**src/rtl/ram_rr_arbiter_pkg.sv**
```systemverilog
// Shared definitions for the two-port RAM round-robin arbiter: FSM state
// encodings and default widths.
package ram_rr_arbiter_pkg;

  localparam int DATA_W_DEF = 4;
  localparam int ADDR_W_DEF = 2;

  typedef enum logic [1:0] {
    ST_IDLE   = 2'd0,
    ST_ACCESS = 2'd1,
    ST_VERIFY = 2'd2,
    ST_RESP   = 2'd3
  } arb_state_t;

endpackage

```
**src/rtl/ram_rr_arbiter_rr_pick2.sv**
```systemverilog
// Combinational 2-way round-robin picker: a lone requester wins, a contest
// goes to the side that was not served last.
module rr_pick2 (
  input  logic req0,
  input  logic req1,
  input  logic last,
  output logic win,
  output logic valid
);

  always_comb begin
    valid = req0 | req1;
    win   = (req0 & req1) ? ~last : req1;
  end

endmodule

```
**src/rtl/ram_rr_arbiter.sv**
```systemverilog
// Two-port round-robin arbiter/sequencer for the word-organised RAM array.
// Optional write-verify pass enabled by defining RAM_ARB_VERIFY_EN.
module ram_rr_arbiter
  import ram_rr_arbiter_pkg::*;
#(
  parameter  int DATA_W = DATA_W_DEF,
  parameter  int ADDR_W = ADDR_W_DEF,
  localparam int WORDS  = 2**ADDR_W
) (
  input  logic              clk,
  input  logic              reset,
  input  logic              req0,
  input  logic              req1,
  input  logic              we0,
  input  logic              we1,
  input  logic [ADDR_W-1:0] addr0,
  input  logic [ADDR_W-1:0] addr1,
  input  logic [DATA_W-1:0] wdata0,
  input  logic [DATA_W-1:0] wdata1,
  output logic              gnt0,
  output logic              gnt1,
  output logic              ack0,
  output logic              ack1,
  output logic [DATA_W-1:0] rdata,
  output logic              err,
  output logic [WORDS-1:0]  ram_sel,
  output logic              ram_rw,
  output logic [DATA_W-1:0] ram_din,
  input  logic [DATA_W-1:0] ram_dout
);

  arb_state_t        state;
  logic              last;
  logic              cur;
  logic              cur_we;
  logic              pick_win;
  logic              pick_valid;
  logic              sel_we;
  logic [ADDR_W-1:0] sel_addr;
  logic [DATA_W-1:0] sel_wdata;

  rr_pick2 u_pick (
    .req0  (req0),
    .req1  (req1),
    .last  (last),
    .win   (pick_win),
    .valid (pick_valid)
  );

  always_comb begin
    sel_we    = pick_win ? we1    : we0;
    sel_addr  = pick_win ? addr1  : addr0;
    sel_wdata = pick_win ? wdata1 : wdata0;
  end

`ifdef RAM_ARB_VERIFY_EN
  logic err_q;
  assign err = err_q;
`else
  assign err = 1'b0;
`endif

  // ram_sel/ram_din are registered at the grant edge so they are stable a full
  // cycle before the write edge; ram_din doubles as the latched write data.
  always_ff @(posedge clk or posedge reset) begin
    if (reset) begin
      state   <= ST_IDLE;
      last    <= 1'b1;
      cur     <= 1'b0;
      cur_we  <= 1'b0;
      gnt0    <= 1'b0;
      gnt1    <= 1'b0;
      ack0    <= 1'b0;
      ack1    <= 1'b0;
      ram_sel <= '0;
      ram_din <= '0;
      rdata   <= '0;
`ifdef RAM_ARB_VERIFY_EN
      err_q   <= 1'b0;
`endif
    end else begin
      ack0 <= 1'b0;
      ack1 <= 1'b0;
      case (state)
        ST_IDLE: begin
          if (pick_valid) begin
            cur     <= pick_win;
            cur_we  <= sel_we;
            gnt0    <= ~pick_win;
            gnt1    <= pick_win;
            ram_sel <= {{(WORDS-1){1'b0}}, 1'b1} << sel_addr;
            ram_din <= sel_wdata;
            state   <= ST_ACCESS;
          end
        end
        ST_ACCESS: begin
          if (!cur_we) rdata <= ram_dout;
`ifdef RAM_ARB_VERIFY_EN
          if (cur_we) begin
            state <= ST_VERIFY;
          end else begin
            state <= ST_RESP;
            ack0  <= ~cur;
            ack1  <= cur;
          end
`else
          state <= ST_RESP;
          ack0  <= ~cur;
          ack1  <= cur;
`endif
        end
`ifdef RAM_ARB_VERIFY_EN
        ST_VERIFY: begin
          if (ram_dout != ram_din) err_q <= 1'b1;
          state <= ST_RESP;
          ack0  <= ~cur;
          ack1  <= cur;
        end
`endif
        ST_RESP: begin
          gnt0    <= 1'b0;
          gnt1    <= 1'b0;
          ram_sel <= '0;
          last    <= cur;
          state   <= ST_IDLE;
        end
        default: state <= ST_IDLE;
      endcase
    end
  end

  // Write strobe rises mid-ACCESS and falls mid-following-state, so the
  // array's clk&rw gate opens only around the posedge that ends ACCESS.
  always_ff @(negedge clk or posedge reset) begin
    if (reset) ram_rw <= 1'b0;
    else       ram_rw <= (state == ST_ACCESS) && cur_we;
  end

endmodule
```
**config.mk**
```make
export PLATFORM = ihp-sg13g2
export DESIGN_NAME = ram_rr_arbiter
export DESIGN_NICKNAME = d
export VERILOG_FILES = /design/src/rtl/ram_rr_arbiter_pkg.sv /design/src/rtl/ram_rr_arbiter_rr_pick2.sv /design/src/rtl/ram_rr_arbiter.sv
export SDC_FILE = /design/constraint.sdc
export NUM_CORES = 1
export LEC_CHECK = 0
export BUFFER_PORTS_ARGS = -buffer_cell sg13g2_buf_2
export CAP_MARGIN = 15
export CORE_AREA = 30 30 93 96
export CTS_CLUSTER_DIAMETER = 120
export CTS_CLUSTER_SIZE = 4
export DETAILED_ROUTE_END_ITERATION = 12
export DIE_AREA = 0 0 123 126
export PLACE_DENSITY = 0.72
export SLEW_MARGIN = 20
export SYNTH_ARGS = -nofsm -noshare
export SYNTH_HDL_FRONTEND = slang
export SYNTH_SLANG_ARGS = --single-unit
```
**constraint.sdc**
```tcl
create_clock -name clk -period 2.45 [get_ports clk]
set_input_delay 0.1225 -clock clk [delete_from_list [all_inputs] [get_ports clk]]
set_output_delay 0.1225 -clock clk [all_outputs]
set_load 0.01 [all_outputs]
```
# == Word level (Yosys, flattened, before mapping) ==
# Cells that the tools add are included.
# totals
regBits,22
inputBits,22
output_inout_bits,18
# op_classes
eq_ne,3
shifts,1
n_mux,14
n_bitwise,6
reduce_logical,6
# op_table
cell,count
4-bit 2-to-1 mux,2
4-bit case mux with 2 select lines,1
1-bit 2-to-1 mux,6
2-bit AND reduction,3
2-bit 2-to-1 mux,2
1-bit NOT,4
1-bit case mux with 2 select lines,2
2-bit case mux with 2 select lines,1
1-bit by 2-bit << shifter with 4-bit output (first input constant),1
2-bit by 1-bit equality test with 1-bit output (second input constant),1
2-bit equality test (second input constant),1
2-bit logical NOT,1
2-bit != test (second input constant),1
2-bit nonzero test,1
1-bit AND,1
1-bit logical AND,1
1-bit OR,1

# == Depth between registers and ports, before layout ==
# Gate-level depths: netlist of run 1.
# depth
word_depth,6
depth_mapped,5

# == Cells and area by module ==
# A second synthesis of run 1 with hierarchy kept.
# unflattened
hier_cells,96
area_unflattened_um2,1845.2
# by_module_without_submodules
mod,n_inst,cells_per_inst,area_each_um2
ram_rr_arbiter,1,93,1821.6
rr_pick2,1,3,23.6

==> results of run 1 <==
-- worst max-delay path: cells and delay by family (launching register included) --
family        cells  cell delay (ns)
buf+inv           1             0.07
flops             1             0.23
simple gates      2             0.22
-- sequential cells by signal, summed over array words and instances, names as in the netlist --
name,cells
cur_we,1
cur,1
gnt0,1
last,1
rdata,4
ack1,1
gnt1,1
state,2
ack0,1
ram_sel,4
ram_din,4
ram_rw,1
-- final cells by class --
| cell class | instances | area, um2 | area share, % |
|---|---|---|---|
| clock buffer | 5 | 45.4 | 2.06 |
| clock inverter | 3 | 16.3 | 0.742 |
| tie | 1 | 7.26 | 0.330 |
| timing repair buffer | 42 | 374 | 17.0 |
| sequential | 22 | 1080 | 49.0 |
| multi-input combinational | 54 | 657 | 29.8 |
| inverter | 4 | 23.6 | 1.07 |
-- worst paths after layout --
path | from | to | depth (start not counted)
setup / recovery | state[1] | ram_rw | 3
hold / removal | ram_dout[2] | rdata[2] | 2
setup reg to reg | state[1] | ram_rw | 3
hold reg to reg | last | last | 2
max in group asynchronous | reset | ram_rw | 2
min in group asynchronous | reset | rdata[0] | 2
-- metrics by stage --
stage          power, mW  hold WS [ns]  cells
2_1_floorplan       1.00         0.252     85
3_3_place_gp        1.15         0.279    124
3_5_place_dp        1.16         0.280    124
4_1_cts             1.28         0.118    131
5_1_grt             1.33        0.0937    131
6_report            1.26         0.121    131
-- logic make-up (layout without fill, tap and decap cells) --
| family | count (synthesis) | after routing | share of synthesized area [%] |
|---|---|---|---|
| AOI/OAI and AO/OA | 13 | 13 | 6.51 |
| buffers and inverters | 8 | 54 | 3.81 |
| DFF | 22 | 22 | 59.5 |
| muxes | 18 | 18 | 18.6 |
| other | 1 | 1 | 0.401 |
| and+or+nand+nor | 23 | 23 | 11.1 |
-- power by group through the flow --
stage / Clock, mW / Sequential [mW] / Combinational (mW)
6_report: 0.119 / 0.776 / 0.362
5_1_grt: 0.136 / 0.791 / 0.405
4_1_cts: 0.122 / 0.778 / 0.376
3_5_place_dp: 0.00304 / 0.785 / 0.376
3_3_place_gp: 0.00304 / 0.782 / 0.369
2_1_floorplan: 0.00304 / 0.802 / 0.198
-- layout by cell type (no fill, tap or decap), types with 3 or more instances in the layout --
cell type / synthesis / routed
a21oi_1: 5 / 5
buf_1: 1 / 4
buf_2: 1 / 43
dfrbpq_1: 22 / 22
inv_1: 4 / 6
mux2_1: 12 / 12
mux2_2: 6 / 6
nand2_1: 7 / 7
nand2b_1: 5 / 5
nor2_1: 3 / 3
o21ai_1: 8 / 8
-- routing by layer --
layer,part of all wire [%],vias up,wire length (um),GRT usage (%)
Metal5,0,-,0,0
Metal4,1.4,0,52,0
Metal3,50,13,1850,6.03
Metal2,49,330,1820,7.92
Metal1,-,394,-,-
==> out/results.ini, run 1 <==
[power]
p_sw_mw=0.300
p_sw_share_pct=23.9
seqPwrFrac_pct=61.7
p_per_area_mw_per_mm2=571
power_frac_comb_pct=28.8
intPower_mw=0.957
ir_drop_v=0.00265
p_leak_nw=125
p_clk_share_pct=9.5

[floorplan]
core_mm2=0.00401
pin_count=40
rows=17
dieArea_mm2=0.0155
die_h_um=126
start_util_pct=45.2
die_w_um=123
taps=0

[global_route]
grt.total_usage_pct=3.43
grt_max_degree=9
antenna_found_initial=0
grt_first_pass_wirelength_um=5670
gr-total-overflow=0
grt_pass1_vias=807

[clock_network]
h-tree-depth=2
hold_buffers=0
cts_tree=built
post_cts_resized=0
insertion_delay_ns=0.22
clock-sinks=22
clockBufferDepth=2
cts_made_buffers=5
root_buffer=buf_2
cts_setup_buffers=0
clk_pin_slew_ns=0.07

[critical_path]
cp_max_fo=5
crit_slowest_cell=dfrbpq_1
slowest_delay_ns=0.23
end_kind=register
reg2reg_slack_ns=0.61
cp_cell_sequence=nand2b_1 -> inv_1 -> and2_1
crit_path_start_kind=register
critPathKind=register to register
arrival_ns=0.71
cp.required_ns=1.33

[synthesis]
syn_area_mm2=0.00181
syn_inst=85
synth_fp_nets=107
ys_ff_latch=22
synthTopCellsByArea=dfrbpq_1 (60%), mux2_1 (12%), mux2_2 (6.6%)
yosysMostFrequentCell=dfrbpq_1
yosysSeqAreaShare_pct=59.5
synth_top_area_share_pct=59.5
avgSynthCellArea_um2=21.3
yosysTopAreaCell=dfrbpq_1
synth_ff_type=dfrbpq_1
ys.warnings.count=1
synthTopCellsByCount=dfrbpq_1 (22), mux2_1 (12), o21ai_1 (8)
ys_types=19

[drt]
wl_per_cell_um=28.4
drtIter0Drc=32
drt-total-wl_um=3720
drc=0
drt_pass1_iterations=4
antenna_left=0
vias=737
viasPerCell=5.63

[timing]
hold_viol=0
tns_ns=0
worst_slack_ns=0.614
drv_fanout=0
worst_slew_pin_slew_ns=0.363
slew_headroom_pct=85.5
setup_violations=0
maxSlewViolCount=0
rsz0062_at_grt=false
finClkSkew_ns=0.0197

[final_layout]
fillers=234
nets=153
design_area_mm2=0.00220
area.growth.synth_to_final_pct=21.5
final_layout_size_suffix_gt1_share_pct=38.9
utilization_pct=54.9
antenna_cells=0

[placement]
post-dp-hpwl_um=3130
gp_congestion=0.515
port_buffers=38
placed_area_mm2=0.00214
place_ws_ns=0.620

[status]
status=finished, final reports clean

[flow_run]
maxCapViolCount=0

[hold_path]
min_path_type=primary input to register

Power figures use the tool's default switching activity.
==> run 2: changes to the inputs <==
==> constraint.sdc (replaced) <==
create_clock -name clk -period 1.8 [get_ports clk]
set_input_delay 0.09 -clock clk [delete_from_list [all_inputs] [get_ports clk]]
set_output_delay 0.09 -clock clk [all_outputs]
set_load 0.01 [all_outputs]
==> run 2 against run 1 <==
Clock power grew 34%. Combinational power grew 37%. Sequential share of layout area shrank 0.16 points. Hold slack lost 0.028 ns. Clock skew grew 0.011 ns. First-iteration DRC count shrank 16%. Critical path type unchanged. Critical endpoint unchanged. Largest cell class unchanged. Highest routed layer unchanged.
==> out/results.ini, run 2 (synthesis gave the netlist of run 1 again) <==
[power]
ir_drop_v=0.00373  ; was 0.00265 V
p_leak_nw=124  ; was 125 nW
p_per_area_mw_per_mm2=776  ; was 571 mW/mm2

[clock_network]
cts_made_buffers=5  ; unchanged
clock-sinks=22  ; unchanged
h-tree-depth=2  ; unchanged
clockBufferDepth=2  ; unchanged
clk_pin_slew_ns=0.06  ; was 0.07 ns
root_buffer=buf_2  ; unchanged
post_cts_resized=0  ; unchanged
insertion_delay_ns=0.22  ; about the same
cts_setup_buffers=0  ; unchanged
cts_tree=built  ; unchanged
hold_buffers=0  ; unchanged

[drt]
metal4_length_um=19  ; was 52 um
vias=708  ; was 737
drc=0  ; unchanged
drt_pass1_iterations=3  ; was 4
metal2Wirelength_um=1900  ; was 1820 um
dr_wl_metal3_um=1850  ; about the same
wl_per_cell_um=28.6  ; was 28.4 um
viasPerCell=5.36  ; was 5.63
drtIter0Drc=27  ; was 32
drt-total-wl_um=3770  ; was 3720 um
antenna_left=0  ; unchanged

[timing]
tns_ns=0  ; unchanged
worst_slew_pin_slew_ns=0.275  ; was 0.363 ns
rsz0062_at_grt=false  ; unchanged
slew_headroom_pct=89.0  ; was 85.5%
setup_violations=0  ; unchanged
hold_viol=0  ; unchanged
drv_fanout=0  ; unchanged
maxSlewViolCount=0  ; unchanged
finClkSkew_ns=0.0312  ; was 0.0197 ns

[global_route]
gr-total-overflow=0  ; unchanged
grt_pass1_vias=774  ; was 807
grt_first_pass_wirelength_um=5520  ; was 5670 um
grt_max_degree=9  ; unchanged
antenna_found_initial=0  ; unchanged
grt.total_usage_pct=3.40  ; was 3.43%

[final_layout]
final_layout_size_suffix_gt1_share_pct=38.6  ; was 38.9%
largestRegisters=ram_din x4, ram_sel x4, rdata x4  ; unchanged
layout_commonest_cell=buf_2  ; unchanged
final_cell_mix=buf_2 (43), dfrbpq_1 (22), mux2_1 (12), o21ai_1 (8), nand2_1 (7)  ; unchanged
nets=154  ; was 153
antenna_cells=0  ; unchanged
area.growth.synth_to_final_pct=21.9  ; was 21.5%
utilization_pct=55.1  ; was 54.9%

[hold_path]
min_to=rdata[0]  ; was rdata[2]
min_path_type=primary input to register  ; unchanged
min_from=ram_dout[0]  ; was ram_dout[2]
hold_path_depth=2  ; unchanged

[floorplan]
rows=17  ; unchanged
die_w_um=123  ; unchanged
die_h_um=126  ; unchanged
start_util_pct=45.2  ; unchanged
core_mm2=0.00401  ; unchanged
taps=0  ; unchanged
dieArea_mm2=0.0155  ; unchanged
pin_count=40  ; unchanged

[critical_path]
worstRegToRegCells=3  ; unchanged
worstReg2RegStart=state[0]  ; was state[1]
arrival_ns=0.72  ; was 0.71 ns
cp.required_ns=1.01  ; was 1.33 ns
rr_endpoint=ram_rw  ; unchanged
critPathKind=register to register  ; unchanged
reg2reg_slack_ns=0.29  ; was 0.61 ns
cp_max_fo=5  ; unchanged
crit_path_start_kind=register  ; unchanged
end_kind=register  ; unchanged

[status]
status=finished, final reports clean  ; unchanged

[placement]
gp_congestion=0.516  ; was 0.515
port_buffers=38  ; unchanged
post-dp-hpwl_um=3120  ; was 3130 um

[flow_run]
maxCapViolCount=0  ; unchanged

-- run 2: cell count changes in the layout (fill, tap and decap cells not counted) --
cell   before  now
buf_1       4    5
-- run 2: worst max-delay path, cell delays in order, from the launching register on --
cell and delay [ns]:
dfrbpq_1 0.25, nand2b_1 0.11, inv_1 0.07, and2_1 0.09
-- run 2: report_power, final --
group	switching [mW]	internal, mW
registers	0.0780	0.978
clock network	0.0996	0.0605
logic	0.232	0.264
total	0.410	1.30
-- run 2: metrics by stage --
stage	total power [mW]	hold slack, ns	cell area, um2	setup WS, ns	instances
after floorplan	1.36	0.219	1810	0.234	85
after global placement	1.57	0.282	2150	0.334	125
after detailed placement	1.59	0.283	2150	0.289	125
after CTS	1.74	0.0956	2210	0.292	132
after global routing	1.82	0.0838	2210	0.255	132
final	1.71	0.0933	2210	0.290	132
-- run 2: how the worst max path moves through the flow --
stage              from  slack [ns]  cells past startpoint      to
4_1_cts        state[0]        0.29                      3  ram_rw
2_1_floorplan     reset        0.23                      1  ram_rw
6_report       state[0]        0.29                      3  ram_rw
5_1_grt        state[0]        0.25                      3  ram_rw
3_5_place_dp   state[0]        0.29                      3  ram_rw
3_3_place_gp   state[1]        0.33                      3  ram_rw
-- run 2: layout make-up --
type                    instances  area, um2
inverters                       4       23.6
clock inverters                 3       16.3
fillers                       226       1800
tie cells                       1       7.26
multi-input cells              54        657
clock buffers                   5       45.4
repair buffers                 43        381
flip-flops and latches         22       1080
-- run 2: metal layers --
layer	vias up	track usage (%)	part of all wire, %
Metal3	4	5.81	49
Metal2	309	8.07	50
Metal1	395	-	-
Metal4	0	0	0.50
Metal5	-	0	0
==> run 3: changes to the inputs <==
==> constraint.sdc (replaced) <==
create_clock -name clk -period 1.6 [get_ports clk]
set_input_delay 0.08 -clock clk [delete_from_list [all_inputs] [get_ports clk]]
set_output_delay 0.08 -clock clk [all_outputs]
set_load 0.01 [all_outputs]
==> run 3 against run 2 <==
Global-route usage grew 0.17 points. Combinational power is 14% higher. Highest routed layer is now Metal3. Utilization up 0.18 points. Non-clock buffer count is 1 higher. Worst setup slack got worse by 0.086 ns.
==> out/results.ini, run 3 (synthesis gave the netlist of run 1 again) <==
[status]
status=finished, final reports clean  ; unchanged

[global_route]
grt.total_usage_pct=3.58  ; was 3.40%
grt_first_pass_wirelength_um=5810  ; was 5520 um
gr-total-overflow=0  ; unchanged
grt_pass1_vias=831  ; was 774
grt_max_degree=9  ; unchanged
antenna_found_initial=0  ; unchanged

[power]
seqPwrFrac_pct=61.2  ; was 61.7%
intPower_mw=1.47  ; was 1.30 mW
p_leak_nw=124  ; about the same
ir_drop_v=0.00491  ; was 0.00373 V
power_frac_comb_pct=29.0  ; about the same
p_sw_share_pct=24.5  ; was 23.9%
p_sw_mw=0.478  ; was 0.410 mW
p_per_area_mw_per_mm2=879  ; was 776 mW/mm2
finalPower_mw=1.95  ; was 1.71 mW
p_clk_share_pct=9.8  ; was 9.3%

[final_layout]
antenna_cells=0  ; unchanged
final_layout_size_suffix_gt1_share_pct=38.3  ; was 38.6%
layout_commonest_cell=buf_2  ; unchanged
utilization_pct=55.2  ; was 55.1%
fillers=230  ; was 226
nets=155  ; was 154
design_area_mm2=0.00222  ; was 0.00221 mm2
area.growth.synth_to_final_pct=22.3  ; was 21.9%
final_cell_mix=buf_2 (43), dfrbpq_1 (22), mux2_1 (12), o21ai_1 (8), nand2_1 (7)  ; unchanged
largestRegisters=ram_din x4, ram_sel x4, rdata x4  ; unchanged

[clock_network]
cts_tree=built  ; unchanged
clockBufferDepth=2  ; unchanged
cts_made_buffers=5  ; unchanged
insertion_delay_ns=0.23  ; was 0.22 ns
hold_buffers=0  ; unchanged
clk_pin_slew_ns=0.07  ; was 0.06 ns
post_cts_resized=0  ; unchanged
root_buffer=buf_2  ; unchanged
h-tree-depth=2  ; unchanged
clock-sinks=22  ; unchanged
cts_setup_buffers=0  ; unchanged

[drt]
drtIter0Drc=33  ; was 27
metal2Wirelength_um=1980  ; was 1900 um
dr_wl_metal3_um=1900  ; was 1850 um
vias=737  ; was 708
metal4_length_um=0  ; was 19 um
antenna_left=0  ; unchanged
wl_per_cell_um=29.2  ; was 28.6 um
viasPerCell=5.54  ; was 5.36
drc=0  ; unchanged
drt-total-wl_um=3880  ; was 3770 um
drt_pass1_iterations=4  ; was 3

[timing]
rsz0062_at_grt=false  ; unchanged
finClkSkew_ns=0.0395  ; was 0.0312 ns
slew_headroom_pct=90.6  ; was 89.0%
setup_violations=0  ; unchanged
maxSlewViolCount=0  ; unchanged
tns_ns=0  ; unchanged
drv_fanout=0  ; unchanged
worst_slew_pin_slew_ns=0.236  ; was 0.275 ns
hold_viol=0  ; unchanged

[placement]
gp_congestion=0.515  ; was 0.516
port_buffers=38  ; unchanged
post-dp-hpwl_um=3140  ; was 3120 um
placed_area_mm2=0.00216  ; was 0.00215 mm2

[critical_path]
arrival_ns=0.72  ; about the same
end_kind=register  ; unchanged
crit_path_start_kind=register  ; unchanged
cp.required_ns=0.92  ; was 1.01 ns
cp_max_fo=5  ; unchanged
critPathKind=register to register  ; unchanged

[floorplan]
pin_count=40  ; unchanged
start_util_pct=45.2  ; unchanged
die_h_um=126  ; unchanged
die_w_um=123  ; unchanged
dieArea_mm2=0.0155  ; unchanged
rows=17  ; unchanged
core_mm2=0.00401  ; unchanged
taps=0  ; unchanged

[flow_run]
maxCapViolCount=0  ; unchanged

[hold_path]
min_path_type=primary input to register  ; unchanged

run 3: path summary, 6_finish.rpt:
path                             startpoint  endpoint  slack (ns)  depth (start not counted)
worst max-delay path               state[0]    ram_rw        0.20                          3
worst min-delay path            ram_dout[0]  rdata[0]        0.08                          2
worst max register to register     state[0]    ram_rw        0.20                          3
worst min register to register         gnt0      gnt0        0.30                          2
max in group asynchronous             reset    ram_rw        0.57                          2
min in group asynchronous             reset  rdata[1]        0.24                          2
run 3: cell type report:
| cell class | instances | area, um2 | area share [%] |
|---|---|---|---|
| Timing Repair Buffer | 44 | 388 | 17.5 |
| Clock inverter | 3 | 16.3 | 0.737 |
| Clock buffer | 5 | 45.4 | 2.05 |
| Inverter | 4 | 23.6 | 1.06 |
| Sequential cell | 22 | 1080 | 48.6 |
| Multi-Input combinational cell | 54 | 657 | 29.6 |
| Tie cell | 1 | 7.26 | 0.328 |
run 3: worst max-delay path, stage by stage (launching register included):
cell      delay [ns]
dfrbpq_1        0.24
nand2b_1        0.11
inv_1           0.07
and2_1          0.10
run 3: per-layer routing:
| metal | vias up | track usage [%] | share of wire, % |
|---|---|---|---|
| Metal5 | - | 0 | 0 |
| Metal1 | 399 | - | - |
| Metal2 | 338 | 8.60 | 51 |
| Metal4 | 0 | 0 | 0 |
| Metal3 | 0 | 6.01 | 49 |
run 3: power groups by stage:
| stage | combinational (mW) | clock, mW | sequential [mW] |
|---|---|---|---|
| floorplan | 0.303 | 0.00466 | 1.23 |
| global placement | 0.572 | 0.00466 | 1.20 |
| detailed placement | 0.584 | 0.00466 | 1.21 |
| CTS | 0.586 | 0.193 | 1.20 |
| global route | 0.630 | 0.211 | 1.21 |
| finish | 0.564 | 0.190 | 1.19 |
run 3: through the flow:
step                      hold slack, ns  instances  worst slack (ns)
final                             0.0793        133             0.204
after global routing              0.0578        133             0.149
after CTS                         0.0751        133             0.206
after detailed placement           0.277        126             0.210
after global placement             0.275        126             0.236
after floorplan                    0.209         85             0.144
